This design was run with a modified .lib file in place of the original IHP SG13G2 PDK's. Gate delays, capacitances and power were changed (see the excerpt below), so these are not the results of the original IHP SG13G2. The PDK's .lef, .gds and wire RC files are unchanged.

<file path="config.mk">
export PLATFORM = ihp-sg13g2
export DESIGN_NAME = mips_multicycle_ctrl
export DESIGN_NICKNAME = d
export VERILOG_FILES = /design/src/rtl/mips_multicycle_ctrl.sv
export SDC_FILE = /design/constraint.sdc
export NUM_CORES = 1
export LEC_CHECK = 0
export ABC_CLOCK_PERIOD_IN_PS = 1100
export BUFFER_PORTS_ARGS = -buffer_cell sg13g2_buf_2
export CAP_MARGIN = 20
export CORE_MARGIN = 17
export CORE_UTILIZATION = 43
export DETAILED_ROUTE_END_ITERATION = 6
export LIB_FILES = /design/modified/sg13g2_stdcell_typ_1p20V_25C.lib
export PLACE_DENSITY_LB_ADDON = 0.2
export SYNTH_ARGS = -nofsm -noshare
export SYNTH_HDL_FRONTEND = slang
export SYNTH_SLANG_ARGS = --single-unit
</file>
<file path="constraint.sdc">
create_clock -name clk -period 1.1 [get_ports clk]
set_clock_uncertainty 0.1 [all_clocks]
set_input_delay 0.11 -clock clk [delete_from_list [all_inputs] [get_ports clk]]
set_output_delay 0.11 -clock clk [all_outputs]
set_load 0.03 [all_outputs]
</file>
<file path="src/rtl/mips_multicycle_ctrl.sv">
// mips_multicycle_ctrl: Moore control FSM for a multicycle MIPS datapath with a bounded memory wait.
// Define MIPS_CTRL_PERF_CNT_EN to build the cycle/instruction counters; otherwise both count ports read 0.
module mips_multicycle_ctrl #(
  parameter int MEM_WAIT_MAX = 15
) (
  input  logic        clk,
  input  logic        reset,
  input  logic        start,
  input  logic [3:0]  opcode,
  input  logic [2:0]  func,
  input  logic        zero,
  input  logic        mem_ready,
  output logic        pc_write,
  output logic        ir_write,
  output logic        reg_write,
  output logic        mem_read,
  output logic        mem_write,
  output logic        alu_src,
  output logic        reg_dest,
  output logic        mem_to_reg,
  output logic [2:0]  alu_control,
  output logic [2:0]  state,
  output logic        halted,
  output logic        bus_err,
  output logic [31:0] cycle_count,
  output logic [31:0] instr_count
);
  typedef enum logic [2:0] {
    S_IDLE   = 3'd0,
    S_FETCH  = 3'd1,
    S_DECODE = 3'd2,
    S_EXEC   = 3'd3,
    S_MEM    = 3'd4,
    S_WB     = 3'd5,
    S_HALT   = 3'd6
  } state_t;
  localparam logic [7:0] WAIT_LAST = 8'(MEM_WAIT_MAX - 1);
  state_t     r_state, w_next;
  logic [3:0] r_op;
  logic [2:0] r_func;
  logic [7:0] r_wait;
  logic       r_zero, r_bus_err;
  logic       w_rtype, w_imm, w_lw, w_sw, w_beq, w_bne, w_legal, w_taken;
  logic [2:0] w_alu;
  assign w_rtype = r_op == 4'd0;
  assign w_imm   = r_op inside {4'd1, 4'd2, 4'd3, 4'd4};
  assign w_lw    = r_op == 4'd5;
  assign w_sw    = r_op == 4'd6;
  assign w_beq   = r_op == 4'd7;
  assign w_bne   = r_op == 4'd8;
  assign w_legal = opcode <= 4'd8;
  // zero is registered so pc_write stays a pure function of flops
  assign w_taken = (w_beq & r_zero) | (w_bne & ~r_zero);
  assign w_alu   = w_rtype ? r_func :
                   r_op == 4'd2 ? 3'b000 :
                   r_op == 4'd3 ? 3'b001 :
                   r_op == 4'd4 ? 3'b111 :
                   (w_beq | w_bne) ? 3'b110 : 3'b010;
  always_comb begin
    w_next = r_state;
    case (r_state)
      S_IDLE:   if (start) w_next = S_FETCH;
      S_FETCH:  w_next = S_DECODE;
      S_DECODE: if (opcode == 4'hF) w_next = S_HALT;
                else if (w_legal) w_next = S_EXEC;
                else w_next = S_FETCH;
      S_EXEC:   if (w_lw | w_sw) w_next = S_MEM;
                else if (w_beq | w_bne) w_next = S_FETCH;
                else w_next = S_WB;
      S_MEM:    if (mem_ready) w_next = w_lw ? S_WB : S_FETCH;
                else if (r_wait == WAIT_LAST) w_next = S_HALT;
      S_WB:     w_next = S_FETCH;
      S_HALT:   w_next = S_HALT;
      default:  w_next = S_IDLE;
    endcase
  end
  always_ff @(posedge clk) begin
    if (reset) begin
      r_state   <= S_IDLE;
      r_op      <= '0;
      r_func    <= '0;
      r_wait    <= '0;
      r_zero    <= 1'b0;
      r_bus_err <= 1'b0;
    end else begin
      r_state <= w_next;
      r_zero  <= zero;
      if (r_state == S_DECODE) begin
        r_op   <= opcode;
        r_func <= func;
      end
      r_wait <= (r_state == S_MEM && w_next == S_MEM) ? r_wait + 8'd1 : 8'd0;
      if (r_state == S_MEM && w_next == S_HALT) r_bus_err <= 1'b1;
    end
  end
  assign pc_write    = (r_state == S_FETCH) | ((r_state == S_EXEC) & w_taken);
  assign ir_write    = r_state == S_FETCH;
  assign reg_write   = r_state == S_WB;
  assign mem_read    = (r_state == S_MEM) & w_lw;
  assign mem_write   = (r_state == S_MEM) & w_sw;
  assign alu_src     = (r_state == S_EXEC) & (w_imm | w_lw | w_sw);
  assign reg_dest    = (r_state == S_WB) & w_rtype;
  assign mem_to_reg  = (r_state == S_WB) & w_lw;
  assign alu_control = (r_state == S_EXEC) ? w_alu : 3'b000;
  assign state       = r_state;
  assign halted      = r_state == S_HALT;
  assign bus_err     = r_bus_err;
`ifdef MIPS_CTRL_PERF_CNT_EN
  logic [31:0] r_cycles, r_instrs;
  always_ff @(posedge clk) begin
    if (reset) begin
      r_cycles <= '0;
      r_instrs <= '0;
    end else begin
      if (r_state != S_IDLE && r_state != S_HALT) r_cycles <= r_cycles + 32'd1;
      if (w_next == S_FETCH && r_state inside {S_DECODE, S_EXEC, S_MEM, S_WB}) r_instrs <= r_instrs + 32'd1;
    end
  end
  assign cycle_count = r_cycles;
  assign instr_count = r_instrs;
`else
  assign cycle_count = 32'd0;
  assign instr_count = 32'd0;
`endif
endmodule

</file>
<file path="ihp-sg13g2_excerpts/config.mk">
# From ihp-sg13g2/config.mk (excerpt)
# The design's config.mk overrides what is set with ?=.
export DONT_USE_CELLS += \
sg13g2_lgcp_1 \
sg13g2_sighold \
sg13g2_slgcp_1 \
sg13g2_dfrbp_2
export CORE_MARGIN ?= 17.5
export PLACE_DENSITY ?= 0.65
export MIN_ROUTING_LAYER    ?= Metal2
export MAX_ROUTING_LAYER    ?= Metal5
</file>
<file path="ihp-sg13g2_excerpts/tech.lef">
# From ihp-sg13g2/lef/sg13g2_tech.lef (excerpt)
LAYER Metal2
  TYPE ROUTING ;
  DIRECTION VERTICAL ;
  PITCH 0.48 ;
  WIDTH 0.20 ;
END Metal2
LAYER Metal3
  TYPE ROUTING ;
  DIRECTION HORIZONTAL ;
  PITCH 0.42 ;
  WIDTH 0.20 ;
END Metal3
LAYER Metal4
  TYPE ROUTING ;
  DIRECTION VERTICAL ;
  PITCH 0.48 ;
  WIDTH 0.20 ;
END Metal4
LAYER Metal5
  TYPE ROUTING ;
  DIRECTION HORIZONTAL ;
  PITCH 0.42 ;
  WIDTH 0.20 ;
END Metal5
# From ihp-sg13g2/lef/sg13g2_stdcell.lef (excerpt)
SITE CoreSite
  CLASS CORE ;
  SIZE 0.48 BY 3.78 ;
END CoreSite
</file>
<file path="ihp-sg13g2_excerpts/setRC.tcl">
# From ihp-sg13g2/setRC.tcl (excerpt)
# Resistance in kohm and capacitance in pF, per um of wire. Final timing uses extracted values instead.
set_layer_rc -layer Metal2 -resistance 2.53519E-03 -capacitance 1.69121E-04
set_layer_rc -layer Metal3 -resistance 1.54329E-03 -capacitance 1.82832E-04
set_layer_rc -layer Metal4 -resistance 6.31424E-04 -capacitance 1.66454E-04
set_layer_rc -layer Metal5 -resistance 6.84051E-04 -capacitance 8.57431E-05
set_wire_rc -signal -resistance 2.07259E-03 -capacitance 1.73072E-04
set_wire_rc -clock -resistance 2.48603E-03 -capacitance 1.44812E-04
</file>
<file path="ihp-sg13g2_excerpts/modified/cells.lib">
/* modified .lib (not the original values) */
/* Excerpt of the modified library that the flow read. It holds, for a selection of cell families,
   the type with the most total area after synthesis (run 1). It also covers part of the worst setup
   path after synthesis (run 1). Some of that path's arcs have their delay table, with only the
   index points near the path's slews and loads. Further tables are examples, with their first few
   index points only. Everything else is left out. */
/* /design/modified/sg13g2_stdcell_typ_1p20V_25C.lib (modified) */
library (sg13g2_stdcell_typ_1p20V_25C) {
  delay_model : table_lookup;
  capacitive_load_unit (1,pf);
  leakage_power_unit : "1pW";
  time_unit : "1ns";
  voltage_unit : "1V";
  nom_voltage : 1.2;
  power_lut_template (POWER_7x7ds1) {
    variable_1 : input_transition_time;
    variable_2 : total_output_net_capacitance;
  }
  lu_table_template (TIMING_DELAY_7x7ds1) {
    variable_1 : input_net_transition;
    variable_2 : total_output_net_capacitance;
  }
  power_lut_template (passive_POWER_7x1ds1) {
    variable_1 : input_transition_time;
  }
  cell (sg13g2_a21oi_1) {
    area : 9.072;
    cell_leakage_power : 98.4502;
    pin (Y) {
      direction : "output";
      function : "!((A1*A2)+B1)";
      timing () {
        related_pin : "A1";
        timing_sense : negative_unate;
        timing_type : combinational;
        cell_rise (TIMING_DELAY_7x7ds1) {
          index_1 ("0.0186, 0.0966");
          index_2 ("0.001, 0.0234, 0.039");
          values ( \
            "0.0572304, 0.218018, 0.327858", \
            "0.0886303, 0.257618, 0.367975" \
          );
        }
      }
    }
    pin (A1) {
      direction : "input";
      capacitance : 0.00379754;
      rise_capacitance : 0.00376226;
      fall_capacitance : 0.00383282;
    }
    pin (A2) {
      direction : "input";
      capacitance : 0.00384236;
      rise_capacitance : 0.00390073;
      fall_capacitance : 0.00378398;
    }
    pin (B1) {
      direction : "input";
      capacitance : 0.00362665;
      rise_capacitance : 0.00371549;
      fall_capacitance : 0.00353782;
    }
  }
  cell (sg13g2_and3_1) {
    area : 12.7008;
    cell_leakage_power : 131.996;
    pin (X) {
      direction : "output";
      function : "(A*B*C)";
      timing () {
        related_pin : "A";
        timing_sense : positive_unate;
        timing_type : combinational;
        cell_rise (TIMING_DELAY_7x7ds1) {
          index_1 ("0.0186, 0.0966, 0.174");
          index_2 ("0.001, 0.0234");
          values ( \
            "0.116871, 0.21516", \
            "0.15821, 0.257163", \
            "0.188304, 0.289253" \
          );
        }
      }
    }
    pin (A) {
      direction : "input";
      capacitance : 0.00286536;
      rise_capacitance : 0.00285732;
      fall_capacitance : 0.0028734;
    }
    pin (B) {
      direction : "input";
      capacitance : 0.00284128;
      rise_capacitance : 0.00288888;
      fall_capacitance : 0.00279369;
    }
    pin (C) {
      direction : "input";
      capacitance : 0.0028504;
      rise_capacitance : 0.00291157;
      fall_capacitance : 0.00278924;
    }
  }
  cell (sg13g2_buf_1) {
    area : 7.2576;
    cell_leakage_power : 86.0473;
    pin (X) {
      direction : "output";
      function : "A";
      internal_power () {
        related_pin : "A";
        rise_power (POWER_7x7ds1) {
          index_1 ("0.0186, 0.0966");
          index_2 ("0.001, 0.0234, 0.039");
          values ( \
            "0.00617157, 0.00661437, 0.006603", \
            "0.00587849, 0.00624144, 0.00632438" \
          );
        }
      }
    }
    pin (A) {
      direction : "input";
      capacitance : 0.00239919;
      rise_capacitance : 0.00243029;
      fall_capacitance : 0.00236809;
    }
  }
  cell (sg13g2_buf_8) {
    area : 23.5872;
    pin (X) {
      direction : "output";
      function : "A";
      timing () {
        related_pin : "A";
        timing_sense : positive_unate;
        timing_type : combinational;
        cell_rise (TIMING_DELAY_7x7ds1) {
          index_1 ("0.0186, 0.0966, 0.174");
          index_2 ("0.001, 0.1872");
          values ( \
            "0.0541943, 0.12485", \
            "0.0908681, 0.162664", \
            "0.114728, 0.188428" \
          );
        }
      }
    }
    pin (A) {
      direction : "input";
      capacitance : 0.00907973;
      rise_capacitance : 0.00923138;
      fall_capacitance : 0.00892808;
    }
  }
  cell (sg13g2_dfrbpq_1) {
    area : 48.9888;
    cell_leakage_power : 357.361;
    pin (Q) {
      direction : "output";
      function : "IQ";
      timing () {
        related_pin : "CLK";
        timing_sense : non_unate;
        timing_type : rising_edge;
        cell_rise (TIMING_DELAY_7x7ds1) {
          index_1 ("0.0186, 0.0966");
          index_2 ("0.0234, 0.039, 0.0648");
          values ( \
            "0.186107, 0.222492, 0.282863", \
            "0.21815, 0.254633, 0.314703" \
          );
        }
      }
    }
    pin (CLK) {
      direction : "input";
      capacitance : 0.00268659;
      rise_capacitance : 0.00288027;
      fall_capacitance : 0.00246063;
      internal_power () {
        rise_power (passive_POWER_7x1ds1) {
          index_1 ("0.0186, 0.0966");
          values ( \
            "0.0108259, 0.0104473" \
          );
        }
      }
    }
    pin (D) {
      direction : "input";
      capacitance : 0.00137703;
      rise_capacitance : 0.00136724;
      fall_capacitance : 0.00138683;
    }
    pin (RESET_B) {
      direction : "input";
      capacitance : 0.00493406;
      rise_capacitance : 0.00494369;
      fall_capacitance : 0.00492603;
    }
    ff (IQ,IQN) {
      clear : "RESET_B'";
      clocked_on : "CLK";
      next_state : "D";
    }
  }
  cell (sg13g2_inv_1) {
    area : 5.4432;
    cell_leakage_power : 62.3732;
    pin (Y) {
      direction : "output";
      function : "!(A)";
      timing () {
        related_pin : "A";
        timing_sense : negative_unate;
        timing_type : combinational;
        cell_rise (TIMING_DELAY_7x7ds1) {
          index_1 ("0.0186, 0.0966");
          index_2 ("0.001, 0.0234, 0.039");
          values ( \
            "0.0228268, 0.0942356, 0.142232", \
            "0.0442151, 0.141391, 0.1913" \
          );
        }
      }
    }
    pin (A) {
      direction : "input";
      capacitance : 0.0040431;
      rise_capacitance : 0.00411607;
      fall_capacitance : 0.00397015;
    }
  }
  cell (sg13g2_mux2_1) {
    area : 18.144;
    cell_leakage_power : 135.486;
    pin (X) {
      direction : "output";
      function : "(!S*A0)+(S*A1)";
      timing () {
        related_pin : "A0";
        timing_sense : positive_unate;
        timing_type : combinational;
        cell_rise (TIMING_DELAY_7x7ds1) {
          index_1 ("0.0186, 0.0966");
          index_2 ("0.001, 0.0234");
          values ( \
            "0.0902045, 0.170837", \
            "0.130753, 0.211765" \
          );
        }
      }
    }
    pin (A0) {
      direction : "input";
      capacitance : 0.00344788;
      rise_capacitance : 0.00350053;
      fall_capacitance : 0.00339522;
    }
    pin (A1) {
      direction : "input";
      capacitance : 0.00357692;
      rise_capacitance : 0.00362936;
      fall_capacitance : 0.00352448;
    }
    pin (S) {
      direction : "input";
      capacitance : 0.00626238;
      rise_capacitance : 0.00631977;
      fall_capacitance : 0.006205;
    }
  }
  cell (sg13g2_nand2_1) {
    area : 7.2576;
    cell_leakage_power : 74.746;
    pin (Y) {
      direction : "output";
      function : "!(A*B)";
      timing () {
        related_pin : "B";
        timing_sense : negative_unate;
        timing_type : combinational;
        cell_fall (TIMING_DELAY_7x7ds1) {
          index_1 ("0.0186, 0.0966");
          index_2 ("0.001, 0.0234");
          values ( \
            "0.0283993, 0.103822", \
            "0.0483525, 0.133699" \
          );
        }
      }
    }
    pin (A) {
      direction : "input";
      capacitance : 0.00288593;
      rise_capacitance : 0.00292764;
      fall_capacitance : 0.00284422;
    }
    pin (B) {
      direction : "input";
      capacitance : 0.00297812;
      rise_capacitance : 0.00309603;
      fall_capacitance : 0.0028602;
    }
  }
  cell (sg13g2_nor2b_1) {
    area : 9.072;
    cell_leakage_power : 118.535;
    pin (Y) {
      direction : "output";
      function : "!(A+!B_N)";
      timing () {
        related_pin : "B_N";
        timing_sense : positive_unate;
        timing_type : combinational;
        cell_rise (TIMING_DELAY_7x7ds1) {
          index_1 ("0.0186, 0.0966, 0.174");
          index_2 ("0.001, 0.0234, 0.039");
          values ( \
            "0.069015, 0.195071, 0.281274", \
            "0.101212, 0.227506, 0.313974", \
            "0.121909, 0.248377, 0.334813" \
          );
        }
      }
      internal_power () {
        related_pin : "B_N";
        rise_power (POWER_7x7ds1) {
          index_1 ("0.0186, 0.0966, 0.174");
          index_2 ("0.001, 0.0234, 0.039");
          values ( \
            "0.00615583, 0.00639181, 0.00637496", \
            "0.00601527, 0.00631732, 0.0064495", \
            "0.00596822, 0.00624565, 0.00625528" \
          );
        }
      }
    }
    pin (A) {
      direction : "input";
      capacitance : 0.00350818;
      rise_capacitance : 0.00359686;
      fall_capacitance : 0.0034195;
    }
    pin (B_N) {
      direction : "input";
      capacitance : 0.00271912;
      rise_capacitance : 0.00275536;
      fall_capacitance : 0.00268289;
    }
  }
  cell (sg13g2_nor4_1) {
    area : 10.8864;
    pin (Y) {
      direction : "output";
      function : "!(A+B+C+D)";
      timing () {
        related_pin : "B";
        timing_sense : negative_unate;
        timing_type : combinational;
        cell_rise (TIMING_DELAY_7x7ds1) {
          index_1 ("0.0186, 0.0966, 0.174");
          index_2 ("0.001, 0.0234, 0.039, 0.0648");
          values ( \
            "0.106534, 0.362703, 0.538616, 0.829332", \
            "0.130594, 0.387943, 0.56443, 0.855588", \
            "0.146683, 0.408107, 0.584964, 0.876447" \
          );
        }
      }
    }
    pin (A) {
      direction : "input";
      capacitance : 0.0035841;
      rise_capacitance : 0.00354288;
      fall_capacitance : 0.00362531;
    }
    pin (B) {
      direction : "input";
      capacitance : 0.0036036;
      rise_capacitance : 0.00359264;
      fall_capacitance : 0.00361454;
    }
    pin (C) {
      direction : "input";
      capacitance : 0.0035668;
      rise_capacitance : 0.0035834;
      fall_capacitance : 0.00355018;
    }
    pin (D) {
      direction : "input";
      capacitance : 0.00339911;
      rise_capacitance : 0.00350935;
      fall_capacitance : 0.00328888;
    }
  }
  cell (sg13g2_o21ai_1) {
    area : 9.072;
    cell_leakage_power : 62.0536;
    pin (Y) {
      direction : "output";
      function : "!((A1+A2)*B1)";
      timing () {
        related_pin : "A1";
        timing_sense : negative_unate;
        timing_type : combinational;
        cell_rise (TIMING_DELAY_7x7ds1) {
          index_1 ("0.0186, 0.0966");
          index_2 ("0.001, 0.0234");
          values ( \
            "0.0588205, 0.196792", \
            "0.0839065, 0.225308" \
          );
        }
      }
    }
    pin (A1) {
      direction : "input";
      capacitance : 0.00448416;
      rise_capacitance : 0.00460736;
      fall_capacitance : 0.00436096;
    }
    pin (A2) {
      direction : "input";
      capacitance : 0.004443;
      rise_capacitance : 0.00469163;
      fall_capacitance : 0.00419437;
    }
    pin (B1) {
      direction : "input";
      capacitance : 0.00426881;
      rise_capacitance : 0.00438849;
      fall_capacitance : 0.00414912;
    }
  }
  cell (sg13g2_or4_1) {
    area : 14.5152;
    cell_leakage_power : 75.7065;
    pin (X) {
      direction : "output";
      function : "(A+B+C+D)";
      timing () {
        related_pin : "A";
        timing_sense : positive_unate;
        timing_type : combinational;
        cell_rise (TIMING_DELAY_7x7ds1) {
          index_1 ("0.0186, 0.0966, 0.174");
          index_2 ("0.001, 0.0234, 0.039");
          values ( \
            "0.0547155, 0.111125, 0.146915", \
            "0.0896103, 0.145896, 0.181698", \
            "0.113723, 0.171009, 0.20668" \
          );
        }
      }
    }
    pin (A) {
      direction : "input";
      capacitance : 0.00266549;
      rise_capacitance : 0.00267905;
      fall_capacitance : 0.00265192;
    }
    pin (B) {
      direction : "input";
      capacitance : 0.00257206;
      rise_capacitance : 0.00260822;
      fall_capacitance : 0.00253592;
    }
    pin (C) {
      direction : "input";
      capacitance : 0.00253832;
      rise_capacitance : 0.00259083;
      fall_capacitance : 0.00248582;
    }
    pin (D) {
      direction : "input";
      capacitance : 0.00245376;
      rise_capacitance : 0.00256117;
      fall_capacitance : 0.00234635;
    }
  }
  cell (sg13g2_tiehi) {
    area : 7.2576;
    cell_leakage_power : 59.2274;
    pin (L_HI) {
      direction : "output";
      function : "1";
    }
  }
  cell (sg13g2_xor2_1) {
    area : 14.5152;
    cell_leakage_power : 153.398;
    pin (X) {
      direction : "output";
      function : "(A^B)";
      timing () {
        related_pin : "A";
        timing_sense : non_unate;
        timing_type : combinational;
        cell_rise (TIMING_DELAY_7x7ds1) {
          index_1 ("0.0186, 0.0966, 0.174");
          index_2 ("0.001, 0.0234");
          values ( \
            "0.0616625, 0.2002", \
            "0.0917066, 0.234955", \
            "0.110093, 0.264212" \
          );
        }
      }
    }
    pin (A) {
      direction : "input";
      capacitance : 0.00591763;
      rise_capacitance : 0.00598806;
      fall_capacitance : 0.00584719;
    }
    pin (B) {
      direction : "input";
      capacitance : 0.00528968;
      rise_capacitance : 0.00537327;
      fall_capacitance : 0.00520608;
    }
  }
}
</file>
Results with the modified .lib:
; Cells and area after synthesis (run 1), for the excerpt's cell types
[synth_cell_usage]
columns = lib_cell, n, total_area_um2
row1 = dfrbpq_1, 20, 979.8
row2 = buf_1, 65, 471.7
row3 = buf_8, 5, 117.9
row4 = nor2b_1, 12, 108.9
row5 = a21oi_1, 10, 90.7
row6 = mux2_1, 5, 90.7
row7 = nand2_1, 10, 72.6
row8 = xor2_1, 5, 72.6
row9 = and3_1, 4, 50.8
row10 = o21ai_1, 4, 36.3
row11 = or4_1, 2, 29.0
row12 = inv_1, 4, 21.8
row13 = nor4_1, 2, 21.8
row14 = tiehi, 1, 7.3
row15 = other types (18), 53, 557.0
row16 = all cells, 202, 2728.8

; Slew, load and delay along the worst setup path after synthesis (run 1)
; OpenSTA, ideal clock, no wires.
[synth_path_start]
path_kind = reg2out
launch_clock_arrival_ns = 0.0000
[synth_path_arcs]
columns = lib_cell, pins, edge_in_out, in_slew_ns, load_pF, arc_delay_ns
row1 = dfrbpq_1, CLK -> Q, rise -> rise, 0.0000, 0.0462, 0.2318
row2 = buf_8, A -> X, rise -> rise, 0.1634, 0.0309, 0.1232
row3 = nor2b_1, B_N -> Y, rise -> rise, 0.0343, 0.0062, 0.1048
row4 = nand2_1, B -> Y, rise -> fall, 0.0869, 0.0143, 0.0959
row5 = nor4_1, B -> Y, fall -> rise, 0.0779, 0.0300, 0.4565
[synth_capture]
arrival_ns = 1.0122
t_required_ns = 0.8900
setup_slack_ns = -0.1222

Results with the modified .lib:
==> results.json, run 1 <==
{
  "grt_pass1_vias": 1359,
  "final_common_cell": "tielo",
  "finalHoldViolations": 0,
  "finalCriticalPeriod_ns": 1.131,
  "p_per_area_nw_per_um2": 509.4,
  "busiest_layer": "Metal2",
  "p_comb_share_pct": 25.3,
  "hpwlAfterDp_mm": 4.617,
  "ios": 92,
  "mostFrequentLayoutCells": "tielo, buf_2, buf_1, tiehi, dfrbpq_1",
  "fin_tns_setup_ns": -0.08699,
  "yosys_warnings": 1,
  "grt_antenna_before_repair": 0,
  "min-delay-start": "func[0]",
  "clkPwrFrac_pct": 20.2,
  "cp_max_fo": 4,
  "die_h_um": 113.7,
  "power.internal_w": 0.001405,
  "worstReg2RegStart": "state[0]$_SDFF_PP0_",
  "metal4_usage_pct": 0,
  "drive_gt1_share_pct": 28.92,
  "overflow": 0,
  "synthCells": 202,
  "drv_cap": 0,
  "drv_fanout": 0,
  "setup.worst_path.start": "r_op[2]$_SDFFE_PP0P_",
  "relSlewSlack_pct": 91.86,
  "synth.distinct_cells": 32,
  "synth_ff_type": "dfrbpq_1",
  "seq_area_frac_synth_pct": 35.90,
  "syn_to_final_growth_pct": 34.97,
  "n_tap_cell": 0,
  "sw_frac_of_total_pct": 25.13,
  "critPathRequiredTime_ns": 0.89,
  "drt_iter0_markers": 45,
  "initial_utilization_pct": 45.58,
  "drtPass1Iterations": 4,
  "remaining_drc_errors": 0,
  "grt.metal3_usage_pct": 10.73,
  "clk_pin_slew_ns": 0.05,
  "vias": 1282,
  "max_freq_mhz": 883.9,
  "post_drt_wl_per_cell_um": 20.13,
  "fin_cells": 287,
  "vias_per_cell": 4.467,
  "worstSetupPathType": "flop to output pin",
  "grt_max_degree": 9,
  "cts_tree": "built",
  "cts_buffer_depth": 2,
  "detail-route-antenna-nets": 0,
  "grt_pass1_wl_mm": 8.668,
  "numClockSinks": 20,
  "violations": "negative setup slack",
  "crit_path_end_kind": "output pin",
  "synth.avg_cell_area_um2": 13.51,
  "final_core_util_pct": 61.52,
  "power.switching_w": 0.0004715,
  "core_area_um2": 5988,
  "worstSetupStartpointType": "flop",
  "fin_crit_sh_pct": 102.8,
  "slew_violations": 0,
  "cts_htree_levels": 2,
  "setup_viol": 5,
  "portBuffers": 27,
  "antenna_cells": 0,
  "arrival_ns": 0.92,
  "grt_setup_unrepaired": "true",
  "die_area_um2": 12920,
  "rows": 20,
  "seq_power_share_pct": 54.4,
  "ctsRootBufferMaster": "buf_4",
  "dpl_worst_slack_ns": 0.02234,
  "leakage_nw": 156.2,
  "synth-seq-cells": 20,
  "vdd_drop_max_mv": 3.644,
  "fin_ws_ns": -0.03133,
  "use_metal2_pct": 14.29,
  "numCtsBuffers": 5,
  "dp.cells": 260,
  "insertion_delay_ns": 0.19,
  "worst_pin_slew_ns": 0.2040,
  "die_w_um": 113.7,
  "hold_class": "input port to flop",
  "syn-cell-area_um2": 2729,
  "gp_congestion": 0.5472,
  "fin_nets": 298,
  "finalPower_w": 0.001876,
  "status": "finished with violations",
  "grtUsageTotal_pct": 6.158,
  "drt_wl_total_mm": 5.776
}
flip-flops by register name, indices dropped and copies added, names as in the netlist:
signal / cells
state: 3
r_zero: 1
r_func: 3
bus_err: 1
r_op: 4
r_wait: 8
repair_timing:
action / 4_1_cts / 5_1_grt
endpoints found under the setup margin: 10 / 23
cloned: 0 / 0
setup buffers: 10 / 4
gates resized for setup: 21 / 27
hold buffers: 5 / 0
pin swaps: 5 / 10
hold endpoints to repair: 4 / 0
power groups by stage:
stage          Sequential [W]  Clock (W)  Combinational [W]
6_report              0.00102   0.000380           0.000475
5_1_grt               0.00102   0.000425           0.000509
4_1_cts               0.00102   0.000394           0.000413
3_5_place_dp          0.00103          0           0.000365
3_3_place_gp          0.00103          0           0.000365
2_1_floorplan         0.00103          0           0.000371
Yosys cell counts (3+ instances only):
library cell / count / share of area (%)
nand2b_1: 5 / 1.7
xnor2_1: 3 / 1.6
mux2_1: 5 / 3.3
a21oi_1: 10 / 3.3
buf_1: 65 / 17
and3_1: 4 / 1.9
nand3_1: 4 / 1.3
nor2_1: 8 / 2.1
nor3_1: 12 / 4.0
nand2_1: 10 / 2.7
xor2_1: 5 / 2.7
and2_1: 4 / 1.3
nor2b_1: 12 / 4.0
inv_1: 4 / 0.80
o21ai_1: 4 / 1.3
buf_8: 5 / 4.3
dfrbpq_1: 20 / 36
worst paths after layout:
path / depth (start not counted) / to / slack (ns)
max: 6 / alu_control[0] / -0.03
min: 3 / r_func[0]$_SDFFE_PP0P_ / 0.09
max reg2reg: 6 / state[0]$_SDFF_PP0_ / 0.01
min reg2reg: 2 / bus_err$_SDFFE_PP0P_ / 0.19
cell families (layout without fill, tap and decap cells):
family | count (synthesis) | after routing | synth area share [%]
compound gates | 17 | 17 | 6.116
xor+xnor | 8 | 8 | 4.255
buf+inv | 77 | 80 | 23.80
flops | 20 | 20 | 35.90
mux | 6 | 6 | 4.056
other cells | 2 | 84 | 0.5319
simple gates | 72 | 72 | 25.33
routing by layer:
| layer | part of all wire, % | wire length (um) |
|---|---|---|
| Metal5 | 0 | 0 |
| Metal4 | 2.0 | 115 |
| Metal3 | 51 | 2936 |
| Metal2 | 47 | 2724 |
layout make-up:
cell class / instances / area (um2)
Sequential cell: 20 / 992.5
Inverter: 4 / 27.22
Fill cell: 329 / 2304
Clock buffer: 8 / 94.35
Timing Repair Buffer: 68 / 762.0
Tie cell: 84 / 609.6
Multi-Input combinational cell: 103 / 1198
per-stage QoR:
step	hold slack, ns	area [um2]
final	0.08907	3683
after global routing	0.08236	3683
after CTS	0.07962	3487
after detailed placement	0.1543	3152
after global placement	0.1552	3152
after floorplan	0.06135	3357
critical path: stages, from the launching register on:
cell	delay, ns
dfrbpq_2	0.18
buf_2	0.09
inv_2	0.05
a21oi_2	0.08
a22oi_1	0.10
nor3_2	0.13
buf_8	0.11
No activity file was read; power rests on OpenSTA's default activity.
==> inputs of run 2 (changes only) <==
ABC_AREA = 1   (was unset)
CORE_UTILIZATION = 42   (was 43)
CTS_BUF_LIST = sg13g2_buf_8 sg13g2_buf_16   (was unset)
TNS_END_PERCENT = 20   (was unset)
Results with the modified .lib:
==> results.json, run 2 <==
{
  "status": "completed",
  "core_area_um2": 5988,
  "relSlewSlack_pct": 92.08,
  "detail-route-antenna-nets": 0,
  "cpMaxStageDelayCell": "dfrbpq_2",
  "numClockSinks": 20,
  "critPathRequiredTime_ns": 0.89,
  "ctsRootBufferMaster": "buf_8",
  "worstSetupStartpointType": "flop",
  "fin_crit_sh_pct": 96.79,
  "synthTopCellsByArea": "dfrbpq_1, buf_1, nand2_1",
  "cts_hold_buf": 0,
  "worstPathBufferInverterCount": 2,
  "top_layer_used": "Metal4",
  "clk_pin_slew_ns": 0.02,
  "drt_iter0_markers": 35,
  "remaining_drc_errors": 0,
  "synthTopCellsByCount": "buf_1, nand2_1, inv_1",
  "metal4_length_um": 41,
  "grt_max_degree": 9,
  "final_common_cell": "tielo",
  "arrival_ns": 0.85,
  "seq_area_frac_synth_pct": 36.86,
  "seq_power_share_pct": 52.7,
  "drt_wl_total_mm": 5.286,
  "critical-path-top-delay-family": "buffers and inverters",
  "drive_gt1_share_pct": 21.16,
  "clkPwrFrac_pct": 27.3,
  "path_cells": "nor2_2 -> inv_1 -> nor2_2 -> a21oi_1 -> a21oi_1 -> buf_2",
  "cts_htree_levels": 2,
  "grtUsageTotal_pct": 5.405,
  "netlist.top_cell.by_area": "dfrbpq_1",
  "synth_top_cell_area_share_pct": 36.86,
  "dp.cells": 285,
  "p_per_area_nw_per_um2": 600.3,
  "syn-cell-area_um2": 2658,
  "die_h_um": 113.6,
  "max_stage_delay_ns": 0.18,
  "routed-wl-metal3_mm": 2.220,
  "synth.avg_cell_area_um2": 11.56,
  "synth.distinct_cells": 25,
  "nFillCells": 370,
  "slew_violations": 0,
  "worstSetupPathType": "flop to output pin",
  "fin_area_um2": 3308,
  "max_freq_mhz": 939.3,
  "post_drt_wl_per_cell_um": 18.04,
  "sw_frac_of_total_pct": 25.22,
  "drtPass1Iterations": 4,
  "syn_to_final_growth_pct": 24.44,
  "power.switching_w": 0.0005007,
  "drv_fanout": 0,
  "synth-seq-cells": 20,
  "fin_cells": 293,
  "antenna_cells": 0,
  "n_tap_cell": 0,
  "final_core_util_pct": 55.24,
  "leakage_nw": 171.8,
  "synthCells": 230,
  "placedInstanceArea_um2": 3104,
  "overflow": 0,
  "cts_tree": "built",
  "grt_pass1_wl_mm": 7.682,
  "top_regs": "r_wait x8, r_op x4",
  "initial_utilization_pct": 44.39,
  "setup_viol": 0,
  "grt_setup_unrepaired": "true",
  "largest_reg_flops": 8,
  "crit_path_end_kind": "output pin",
  "drv_cap": 0,
  "synth.most_common_cell": "buf_1",
  "portBuffers": 27,
  "worst_hold_slack_ns": 0.006545,
  "yosys_warnings": 1,
  "numCtsBuffers": 5,
  "die_area_um2": 12890,
  "finalCriticalPeriod_ns": 1.065,
  "vdd_drop_max_mv": 9.097,
  "gp_congestion": 0.4930,
  "top_register": "r_wait",
  "die_w_um": 113.6,
  "p_comb_share_pct": 20.0,
  "fin_tns_setup_ns": 0,
  "hold_class": "input port to flop",
  "hpwlAfterDp_mm": 4.558,
  "worst_pin_slew_ns": 0.1986,
  "grt_antenna_before_repair": 0,
  "wl_metal2_mm": 3.024,
  "vias": 1205,
  "cp_max_fo": 5,
  "insertion_delay_ns": 0.14,
  "ios": 92,
  "power.internal_w": 0.001485,
  "mostFrequentLayoutCells": "tielo, buf_2, nand2_1, inv_1, tiehi",
  "vias_per_cell": 4.113,
  "grt_pass1_vias": 1282,
  "rows": 20,
  "rrSetupSlack_ns": 0.05,
  "cts_buffer_depth": 2,
  "fin_nets": 307,
  "finalHoldViolations": 0,
  "synth_ff_type": "dfrbpq_1"
}
==> run 2: cell count changes after synthesis, sizes merged, moves of 4 or more <==
cell   delta
inv      +26
nand3     +6
o21ai     +8
and2      -4
buf       -7
nor3      -8
mux2      -6
nand2    +20
nor2     +12
and3      -4
==> run 2: metal layers <==
metal | global-route usage [%] | up-vias
Metal4 | 0 | 0
Metal2 | 13.84 | 489
Metal5 | 0 | -
Metal1 | - | 708
Metal3 | 8.423 | 8
==> run 2: repair_timing <==
item | in CTS | in global routing
pin swaps | 2 | 4
setup endpoints to repair | 5 | 19
gates cloned | 0 | 0
resized for setup | 6 | 14
setup buffers | 2 | 1
==> run 2: through the flow <==
step / total power (W) / worst slack (ns)
floorplan: 0.001383 / 0.03942
global placement: 0.001410 / 0.03818
detailed placement: 0.001412 / 0.03195
CTS: 0.001973 / 0.005471
global route: 0.002069 / -0.08225
finish: 0.001986 / 0.03535
==> run 2: cell type report <==
cell class | count | area (um2) | area share, %
Inverter | 30 | 179.6 | 5.431
Sequential cell | 20 | 990.7 | 29.95
Tie cell | 84 | 609.6 | 18.43
Timing Repair Buffer | 42 | 381.0 | 11.52
Multi-Input combinational cell | 112 | 1029 | 31.10
Clock buffer | 5 | 117.9 | 3.566
==> run 2: path summary, 6_finish.rpt <==
check	start	end	cells after the start
max	r_op[0]$_SDFFE_PP0P_	alu_control[2]	6
min	reset	state[2]$_SDFF_PP0_	2
max reg2reg	r_op[2]$_SDFFE_PP0P_	r_wait[7]$_SDFF_PP0_	9
min reg2reg	r_func[2]$_SDFFE_PP0P_	r_func[2]$_SDFFE_PP0P_	2
==> run 2: cell families (layout without fill, tap and decap cells) <==
group,Yosys count,count (layout),share of synthesized area [%]
other,2,84,0.5461
XOR/XNOR,7,7,3.823
AO/OA/AOI/OAI,22,22,7.509
flip-flops,20,20,36.86
AND/OR/NAND/NOR,83,83,26.21
buffers and inverters,96,77,25.05
==> run 2: worst reg2reg max path, stage delays in order (launching register included) <==
cell and delay (ns):
dfrbpq_2 0.17, inv_4 0.04, nor2_2 0.10, nand2_2 0.06, o21ai_1 0.10, nand2_1 0.07, nor2b_2 0.05, nand3_1 0.08
buf_4 0.11, nor2b_1 0.06
==> run 2: power groups by stage <==
stage               Sequential [W]  Combinational (W)  Clock [W]
floorplan                  0.00105           0.000332          0
CTS                        0.00104           0.000372   0.000559
global placement           0.00105           0.000365          0
finish                     0.00105           0.000398   0.000542
global route               0.00105           0.000436   0.000584
detailed placement         0.00105           0.000365          0
